==> config.mk <==
export PLATFORM = asap7
export DESIGN_NAME = pc_gen_unit
export DESIGN_NICKNAME = d
export VERILOG_FILES = /design/src/rtl/my_pkg.sv /design/src/rtl/pc_redirect_mux.sv /design/src/rtl/pc_gen_unit.sv
export SDC_FILE = /design/constraint.sdc
export NUM_CORES = 1
export LEC_CHECK = 0
export ABC_CLOCK_PERIOD_IN_PS = 540
export BUFFER_PORTS_ARGS = -buffer_cell BUFx2_ASAP7_75t_R
export CAP_MARGIN = 40
export CORE_MARGIN = 0.5
export CORE_UTILIZATION = 59
export CORNER = BC
export DETAILED_ROUTE_END_ITERATION = 7
export PLACE_DENSITY = 0.91
export SETUP_SLACK_MARGIN = 30.0
export SYNTH_ARGS = -nofsm -noshare
export SYNTH_HDL_FRONTEND = slang
export SYNTH_HIERARCHICAL = 1
export SYNTH_MINIMUM_KEEP_SIZE = 0
export SYNTH_SLANG_ARGS = --single-unit
==> constraint.sdc <==
# times in ps, capacitances in fF
create_clock -name clk -period 540 [get_ports clk]
set_input_delay 54 -clock clk [delete_from_list [all_inputs] [get_ports clk]]
set_output_delay 54 -clock clk [all_outputs]
set_load 1 [all_outputs]
==> src/rtl/my_pkg.sv <==
// Shared types and defaults for the program-counter generator.
package my_pkg;

   localparam int ADDR_WIDTH = 32;
   localparam logic [ADDR_WIDTH-1:0] DEFAULT_RESET_VECTOR = 32'h0000_0000;

   typedef enum logic [1:0] {
      BOOT = 2'd0,
      RUN  = 2'd1,
      HALT = 2'd2
   } pc_state_e;

endpackage

==> src/rtl/pc_redirect_mux.sv <==
// Next-PC selection: trap > branch > sequential handshake > hold.
// A branch to a misaligned target is dropped and flagged; the PC holds.
module pc_redirect_mux
   import my_pkg::*;
#(
   parameter int ADDR_WIDTH = my_pkg::ADDR_WIDTH,
   parameter int INST_BYTES = 4
) (
   input  logic [ADDR_WIDTH-1:0] pc,
   input  logic                  handshake,
   input  logic                  trap_valid,
   input  logic [ADDR_WIDTH-1:0] trap_vec,
   input  logic                  br_valid,
   input  logic [ADDR_WIDTH-1:0] br_target,
   output logic [ADDR_WIDTH-1:0] next_pc,
   output logic                  take,
   output logic                  misalign
);

   localparam logic [ADDR_WIDTH-1:0] ALIGN_MASK = ADDR_WIDTH'(INST_BYTES - 1);
   localparam logic [ADDR_WIDTH-1:0] STEP       = ADDR_WIDTH'(INST_BYTES);

   // Priority select of the next PC with the branch alignment check
   always_comb begin
      next_pc  = pc;
      take     = 1'b0;
      misalign = 1'b0;
      if (trap_valid) begin
         next_pc = trap_vec & ~ALIGN_MASK;
         take    = 1'b1;
      end else if (br_valid) begin
         if ((br_target & ALIGN_MASK) == '0) begin
            next_pc = br_target;
            take    = 1'b1;
         end else begin
            misalign = 1'b1;
         end
      end else if (handshake) begin
         next_pc = pc + STEP;
         take    = 1'b1;
      end
   end

endmodule

==> src/rtl/pc_gen_unit.sv <==
// Program-counter generator at the head of IF: boot delay, run/halt
// sequencing, and the PC register offered over a valid/ready handshake.
//
// state | meaning
// BOOT  | post-reset delay, no fetch offered, boot counter running
// RUN   | pc_o offered to IF, advances on accept
// HALT  | debug halt, no fetch offered, redirects still set the resume PC
module pc_gen_unit
   import my_pkg::*;
#(
   parameter int                             ADDR_WIDTH   = my_pkg::ADDR_WIDTH,
   parameter logic [my_pkg::ADDR_WIDTH-1:0]  RESET_VECTOR = my_pkg::DEFAULT_RESET_VECTOR,
   parameter int                             INST_BYTES   = 4,
   parameter int                             BOOT_CYCLES  = 2
) (
   input  logic                  clk,
   input  logic                  rst_n,
   output logic [ADDR_WIDTH-1:0] pc_o,
   output logic                  pc_valid_o,
   input  logic                  pc_ready_i,
   input  logic                  br_valid_i,
   input  logic [ADDR_WIDTH-1:0] br_target_i,
   input  logic                  trap_valid_i,
   input  logic [ADDR_WIDTH-1:0] trap_vec_i,
   input  logic                  halt_req_i,
   output logic                  halted_o,
   output logic                  misalign_o
);

   localparam int              CNT_W     = $clog2(BOOT_CYCLES + 1);
   localparam logic [CNT_W-1:0] BOOT_LAST = CNT_W'(BOOT_CYCLES - 1);

   pc_state_e             state;
   logic [CNT_W-1:0]      boot_cnt;
   logic [ADDR_WIDTH-1:0] next_pc;
   logic                  take;
   logic                  misalign;

   pc_redirect_mux #(
      .ADDR_WIDTH (ADDR_WIDTH),
      .INST_BYTES (INST_BYTES)
   ) u_redirect_mux (
      .pc         (pc_o),
      .handshake  (pc_valid_o & pc_ready_i),
      .trap_valid (trap_valid_i),
      .trap_vec   (trap_vec_i),
      .br_valid   (br_valid_i),
      .br_target  (br_target_i),
      .next_pc    (next_pc),
      .take       (take),
      .misalign   (misalign)
   );

   // Sequencing FSM plus PC and flag registers; outputs registered alongside the state
   always_ff @(posedge clk or negedge rst_n) begin
      if (!rst_n) begin
         state      <= BOOT;
         boot_cnt   <= '0;
         pc_o       <= RESET_VECTOR;
         pc_valid_o <= 1'b0;
         halted_o   <= 1'b0;
         misalign_o <= 1'b0;
      end else begin
         misalign_o <= misalign;
         if (take) begin
            pc_o <= next_pc;
         end
         case (state)
            BOOT: begin
               boot_cnt <= boot_cnt + CNT_W'(1);
               if (boot_cnt == BOOT_LAST) begin
                  state      <= RUN;
                  pc_valid_o <= 1'b1;
               end
            end
            RUN: begin
               if (halt_req_i) begin
                  state      <= HALT;
                  pc_valid_o <= 1'b0;
                  halted_o   <= 1'b1;
               end
            end
            HALT: begin
               if (!halt_req_i) begin
                  state      <= RUN;
                  pc_valid_o <= 1'b1;
                  halted_o   <= 1'b0;
               end
            end
            default: begin
               state      <= BOOT;
               boot_cnt   <= '0;
               pc_valid_o <= 1'b0;
               halted_o   <= 1'b0;
            end
         endcase
      end
   end

endmodule

==> impl_results.md, run 1 <==
- RR Endpoint: pc_o[29]$_DFFE_PN0P_
- Chip Width: about 10 µm
- Sw Share: 0.3851
- GPL Wtd Cong: 0.5466
- Vert. Die Dim: between 10 and 15 µm
- Overall die area: 103.3 µm²
- WL M4: 174 µm
- CTS clk-pin slew, worst paths: 27 ps
- Sequential area share after synthesis: 0.2906
- Longest Clk Path Bufs: 2
- Fin area: a little under 60 µm²
- Sw Pwr: 0.0001747 W
- Power Density: approximately 7600 nW/µm²
- Post-Syn Instances: around 400
- Ys flop type: DFFASRHQNx1
- CTS tree: done
- Yosys warnings: 33
- Synth cell types: 39
- Cells after DPL: 587
- Wl on M2: 353 µm
- CTS root buffer: BUFx2
- Int Pwr: 0.0002790 W
- Largest net degree at the start of global routing: 42
- F_max: 3.354 GHz
- Final setup TNS: 0 ps
- Avg Cell Area, Syn: 0.1227 µm²
- Core area: 81.31 µm²
- Vias in the first global route: 4,159
- Final setup viols: 0
- Port-buffer cells: around 100
- First-pass GRT wire length: ~1800 µm
- Combinational power share: 0.509
- Ports: 105
- Total track usage: 0.1402
- Final hold vios: 0
- Slew @ Worst Pin: 145.5 ps
- Area grow syn2layout: 20.21%
- CTS sink count: 38
- Adder-Cell Fraction of Synth Area: 0
- # nets final: roughly 600
- Max stage delay cell, worst path: AO21x2
- Fill cell count: 416
- Worst Path Required: 566 ps
- Main combinational cell family by area after synthesis: simple AND/OR/NAND/NOR gates
- Share of layout cells above drive strength 1: 0.3819
- Hold Slack: approximately 27 ps
- Max-slew violation count: 0
- P_leak: 30.51 nW
- # DRC: 0
- Worst path max stage delay: 81 ps
- CP cell instances: BUFx2, INVx1, AO21x2, BUFx16f, NOR2x1, AO21x1
- Vias: 4,462
- DR vias/cell: 7.499
- Max IR drop VDD: between 2 and 3 mV
- RSZ-0062 raised after global routing: no
- Most frequent cells in the layout: BUFx2, AO21x1, INVx1, DFFASRHQNx1, TIEHIx1
- Post-Route WL: approximately 1200 µm
- Slew HR: 0.5453
- MaxCap Viol Count: 0
- H-tree lvl count: 2
- Clk_skew: 3.916 ps
- HP Start: halt_req_i
- Crit path DAT: 325 ps
- Routed length on M3: 592 µm
- Status: complete, no violations
- Worst skew pair latency: 40 ps
- Number of hold buffers added after cts: 0
- Post-Syn Area: 49.57 µm²
- Worst Path Class, Setup: in2reg
- Final Non-Filler Cells: 595
- Post-cts sizing count: 0
- Clock share of power: 0.169
- Postcts setup bufs: 0
- Post-synthesis xor/xnor area fraction: 0.05618
- TritonCTS buffer count: 5
- Worst hold path depth: 2
- Grt ovf: 0
- CP Launch Point: br_valid_i
- Worst Setup End Kind: flop
- Simple-gate share of the synthesized area: 0.2962
- Compound-Gate Fraction of Synth Area: 0.2621
- Seq pwr share: 0.323
- Worst Hold Class: in2reg
- DP Area: between 50 and 60 µm²
- Ys async rst share: 1.000
- Antenna cell count: 0
- Initial drt markers: 121
- Std cell rows: 33
- Crit-path max FO: slightly above 40
- Synthesized flop and latch total: 38
- Hold Path End: state[1]$_DFFE_PN0P_
- Tcrit/Tclk final: 0.5521
- R2R Setup Slk: roughly 240 ps
- Starting Density: 0.6096
- Drt first pass iters: 4
- Worst r2r src: state[0]$_DFFE_PN0P_
- Min Tclk post-route: 298.2 ps
- DP HPWL: 853.8 µm
- FF-to-FF path depth: 8
- Most common cell after layout, fill and taps aside: BUFx2
- CP Launch Type: input port
- Post-route antenna net violation count: 0
- Avg WL per Cell: 1.948 µm
[cell usage after synthesis (3+ instances only)]
cell type	number	area, µm²
AND4x1	20	2.041
XOR2x1	4	0.6998
AND5x1	6	0.6998
AND4x2	5	0.5832
AO21x1	66	5.774
BUFx2	14	1.021
AOI21x1	7	0.8165
NOR2x1	33	2.887
AND5x2	4	1.166
AO221x1	4	0.5832
AO32x1	4	0.4666
OR3x1	12	1.050
DFFASRHQNx1	38	14.41
OA21x2	16	1.633
BUFx6f	6	0.8748
OR2x2	3	0.2624
OA211x2	4	0.4666
AO22x1	3	0.3937
INVx1	53	2.318
AND2x2	29	2.537
AND3x1	25	2.187
XNOR2x2	4	0.6415
AO222x2	8	1.400
NAND2x1	9	0.7873
XOR2x2	9	1.443
OA222x2	5	0.8748
[per-layer routing]
metal,vias up,global-route usage,share of wire
M7,-,0,0
M3,395,0.3026,0.51
M6,0,0,0
M4,79,0.04079,0.15
M2,2344,0.3090,0.30
M1,1644,-,-
M5,0,0.02807,0.033
[flip-flops by register name, summed over array words and instances, names as in the netlist]
name and flops:
misalign_o 1, halted_o 1, boot_cnt 2, state 2, pc_o 32
[per-stage QoR]
stage                       util  setup slack, ps  total power (W)
after global placement    0.7178            207.2        0.0003712
final                     0.7328            241.8        0.0004537
after global routing      0.7328            237.2        0.0004662
after floorplan                -            281.3        0.0003298
after CTS                 0.7328            245.8        0.0004521
after detailed placement  0.7217            210.2        0.0003778
[cells by family after synthesis]
kind of cell | after synthesis
buffers and inverters | 77
XOR/XNOR | 17
other | 1
AO/OA/AOI/OAI | 121
flip-flops | 38
AND/OR/NAND/NOR | 150
[power by group through the flow]
stage / Combinational, W / Sequential (W) / Clock, W
final: 0.000231 / 0.000146 / 0.0000765
after global routing: 0.000239 / 0.000148 / 0.0000787
after CTS: 0.000229 / 0.000146 / 0.0000763
after detailed placement: 0.000229 / 0.000149 / 0
after global placement: 0.000223 / 0.000148 / 0
after floorplan: 0.000188 / 0.000142 / 0
[how the worst max path moves through the flow]
stage / to / cells after the start
3_3_place_gp: pc_o[0]$_DFFE_PN0P_ / 5
6_report: pc_o[9]$_DFFE_PN0P_ / 6
3_5_place_dp: pc_o[9]$_DFFE_PN0P_ / 6
4_1_cts: pc_o[28]$_DFFE_PN0P_ / 8
5_1_grt: pc_o[29]$_DFFE_PN0P_ / 8
2_1_floorplan: pc_o[29]$_DFFE_PN0P_ / 9
[area by class of cell]
class,count,area (µm²),area share
clock buffers,7,0.8311,0.01395
clock inverters,1,0.07290,0.001223
inverters,54,2.464,0.04135
multi-input cells,288,30.47,0.5114
flip-flops and latches,38,14.41,0.2417
well taps,66,1.925,0.03230
tie cells,38,1.662,0.02789
repair buffers,103,7.757,0.1302
[worst max-delay path, delay by kind of cell]
kind	cells	cell delay, ps
buf+inv	3	144
simple gates	1	11
compound gates	2	94
No activity file was read; power rests on OpenSTA's default activity.
==> inputs of run 2 (changes only) <==
--- a/config.mk
+++ b/config.mk
@@ -5,14 +5,15 @@
 export SDC_FILE = /design/constraint.sdc
 export NUM_CORES = 1
 export LEC_CHECK = 0
-export ABC_CLOCK_PERIOD_IN_PS = 540
+export ABC_AREA = 1
+export ABC_CLOCK_PERIOD_IN_PS = 290
 export BUFFER_PORTS_ARGS = -buffer_cell BUFx2_ASAP7_75t_R
 export CAP_MARGIN = 40
 export CORE_MARGIN = 0.5
-export CORE_UTILIZATION = 59
+export CORE_UTILIZATION = 56
 export CORNER = BC
 export DETAILED_ROUTE_END_ITERATION = 7
-export PLACE_DENSITY = 0.91
+export PLACE_DENSITY = 0.86
 export SETUP_SLACK_MARGIN = 30.0
 export SYNTH_ARGS = -nofsm -noshare
 export SYNTH_HDL_FRONTEND = slang
==> constraint.sdc (replaced) <==
# times in ps, capacitances in fF
create_clock -name clk -period 290 [get_ports clk]
set_input_delay 29 -clock clk [delete_from_list [all_inputs] [get_ports clk]]
set_output_delay 29 -clock clk [all_outputs]
set_load 1 [all_outputs]
==> run 2 against run 1 <==
Effect of this change:
- critical path depth is 5 higher
- final area is 17% higher
- clock-buffer cell count is 1 lower
- synthesized cell count is 21% higher
==> impl_results.md, run 2 <==
- Area grow syn2layout: 16.66%
- Tcrit/Tclk final: 0.8359
- H-tree lvl count: 2
- First-pass GRT wire length: 1993 µm
- Post-route antenna net violation count: 0
- Vias: approximately 4,700
- Avg Cell Area, Syn: 0.1222 µm²
- Fill cell count: about 600
- Final setup viols: 0
- Vert. Die Dim: 11.33 µm
- Worst Path Required: 319 ps
- Post-Syn Area: 59.76 µm²
- Most frequent cells in the layout: BUFx2, NOR2x1, INVx1, NAND2x1
- Largest net degree at the start of global routing: 39
- Worst Path Class, Setup: reg2reg
- Largest register FFs: 32
- Starting Density: 0.5677
- Overall die area: 128.4 µm²
- MaxCap Viol Count: 0
- TritonCTS buffer count: 5
- Status: complete, no violations
- CTS tree: done
- Final setup TNS: 0 ps
- Worst Hold Class: in2reg
- Ys flop type: DFFASRHQNx1
- Core area: 105.3 µm²
- Max IR drop VDD: 3.786 mV
- Yosys warnings: 33
- Antenna cell count: 0
- CTS sink count: 38
- Grt ovf: 0
- CP Launch Point: state[0]$_DFFE_PN0P_
- DR vias/cell: 6.773
- Longest Clk Path Bufs: 2
- Chip Width: about 11 µm
- # nets final: 690
- F_max: 4.125 GHz
- Register with the most flip-flops: pc_o
- Worst r2r src: state[0]$_DFFE_PN0P_
- Dominant cell type by area after synthesis: DFFASRHQNx1
- Min Tclk post-route: 242.4 ps
- Synthesized flop and latch total: 38
- Top post-synthesis cells by area: DFFASRHQNx1, NOR2x1, NAND2x1, AOI221x1, AOI21x1
- Std cell rows: 38
- Power Density: 13,030 nW/µm²
- Worst skew pair latency: slightly above 40 ps
- Drt first pass iters: 4
- Crit path DAT: 271 ps
- Post-synth top area share: 0.2410
- Synth cell types: 39
- Post-cts sizing count: 0
- P_leak: between 30 and 40 nW
- Routed length on M3: 643 µm
- Ys async rst share: 1.000
- GPL Wtd Cong: 0.5680
- Share of layout cells above drive strength 1: 0.3510
- RSZ-0062 raised after global routing: no
- Slew @ Worst Pin: 130.6 ps
- Final worst slack: about 48 ps
- Worst Setup End Kind: flop
- Avg WL per Cell: roughly 1.8 µm
- Initial drt markers: 71
- Biggest regs: pc_o x32, boot_cnt x2, state x2
- Port-buffer cells: slightly above 100
- Sequential area share after synthesis: 0.2410
- WL M4: about 120 µm
- Count leader, synth: NOR2x1
- Vias in the first global route: about 4,600
- CTS root buffer: BUFx2
- Post-Syn Instances: 489
- Clk_skew: 4.267 ps
- Most common cell after layout, fill and taps aside: BUFx2
- Most common library cells after synthesis: NOR2x1, INVx1, NAND2x1
- Wl on M2: 428 µm
- Post-Route WL: about 1200 µm
- DP HPWL: 954.7 µm
- HP Start: halt_req_i
- CP Launch Type: flop
- Final hold vios: 0
- Max-slew violation count: 0
- # DRC: 0
- CTS clk-pin slew, worst paths: between 30 and 40 ps
- Total track usage: 0.1192
- Crit-path max FO: 5
- Slew HR: 0.5918
- Ports: 105
- Pre-CTS worst setup slack: 46.81 ps
## run 2: kinds of logic after synthesis
group / count (synthesis) / synth area share
buffers and inverters: 100 / 0.1098
xor gates and xnor gates: 7 / 0.01903
other: 1 / 0.0007319
AOI/OAI and AO/OA: 137 / 0.2893
and+or+nand+nor: 206 / 0.3401
DFF: 38 / 0.2410
## run 2: where the power goes
part | internal [W] | total (W) | switching [W]
Sequential | 0.000229 | 0.000267 | 0.0000382
Combinational | 0.000214 | 0.000512 | 0.000298
Clock | 0.0000524 | 0.000129 | 0.0000769
Total | 0.000495 | 0.000908 | 0.000413
## run 2: worst max-delay path, stage by stage, from the launching register on
cell         delay [ps]
DFFASRHQNx1          53
INVx1                11
AND2x2               24
INVx3                14
NOR2x2               17
NAND3x2              23
NOR2x2               17
NAND2x1              14
XNOR2x1              17
NAND2x1               9
AOI21x1              10
AO21x2               16
## run 2: what timing repair did
action | in CTS | in global routing
setup buffers | 0 | 1
hold buffers | 1 | 0
endpoints found under the hold margin | 1 | 0
endpoints found under the setup margin | 0 | 1
## run 2: layer usage
metal,up-vias,part of all wire,track usage
M1,1833,-,-
M2,2523,0.35,0.2670
M3,302,0.53,0.2626
M4,63,0.098,0.02477
M5,0,0.023,0.02127
M6,0,0,0
M7,-,0,0
## run 2: worst paths after layout
path,endpoint,slack [ps],cells past startpoint
setup / recovery,pc_o[22]$_DFFE_PN0P_,48,11
hold / removal,state[0]$_DFFE_PN0P_,5,3
setup reg to reg,pc_o[22]$_DFFE_PN0P_,48,11
hold reg to reg,boot_cnt[0]$_DFFE_PN0N_,48,1
max in group asynchronous,pc_o[7]$_DFFE_PN0P_,254,1
min in group asynchronous,pc_o[21]$_DFFE_PN0P_,6,1
## run 2: per-stage QoR
step,total power (W),utilization,instances,area (µm²),hold WS [ps]
after floorplan,0.0006918,-,526,61.38,12.10
after CTS,0.0009050,0.6615,696,69.63,4.589
after global placement,0.0007690,0.6533,687,68.77,40.12
after global routing,0.0009395,0.6623,697,69.72,3.460
final,0.0009084,0.6623,697,69.72,5.301
after detailed placement,0.0007780,0.6533,687,68.77,40.88
## run 2: final cells by class
cell class / count / area, µm² / share of cell area
Clock buffer: 6 / 0.5978 / 0.008574
Clock inverter: 2 / 0.1895 / 0.002719
Inverter: 73 / 3.237 / 0.04642
Multi-Input combinational cell: 350 / 38.77 / 0.5560
Sequential cell: 38 / 14.41 / 0.2066
Tap cell: 76 / 2.216 / 0.03179
Tie cell: 38 / 1.662 / 0.02384
Timing Repair Buffer: 114 / 8.646 / 0.1240
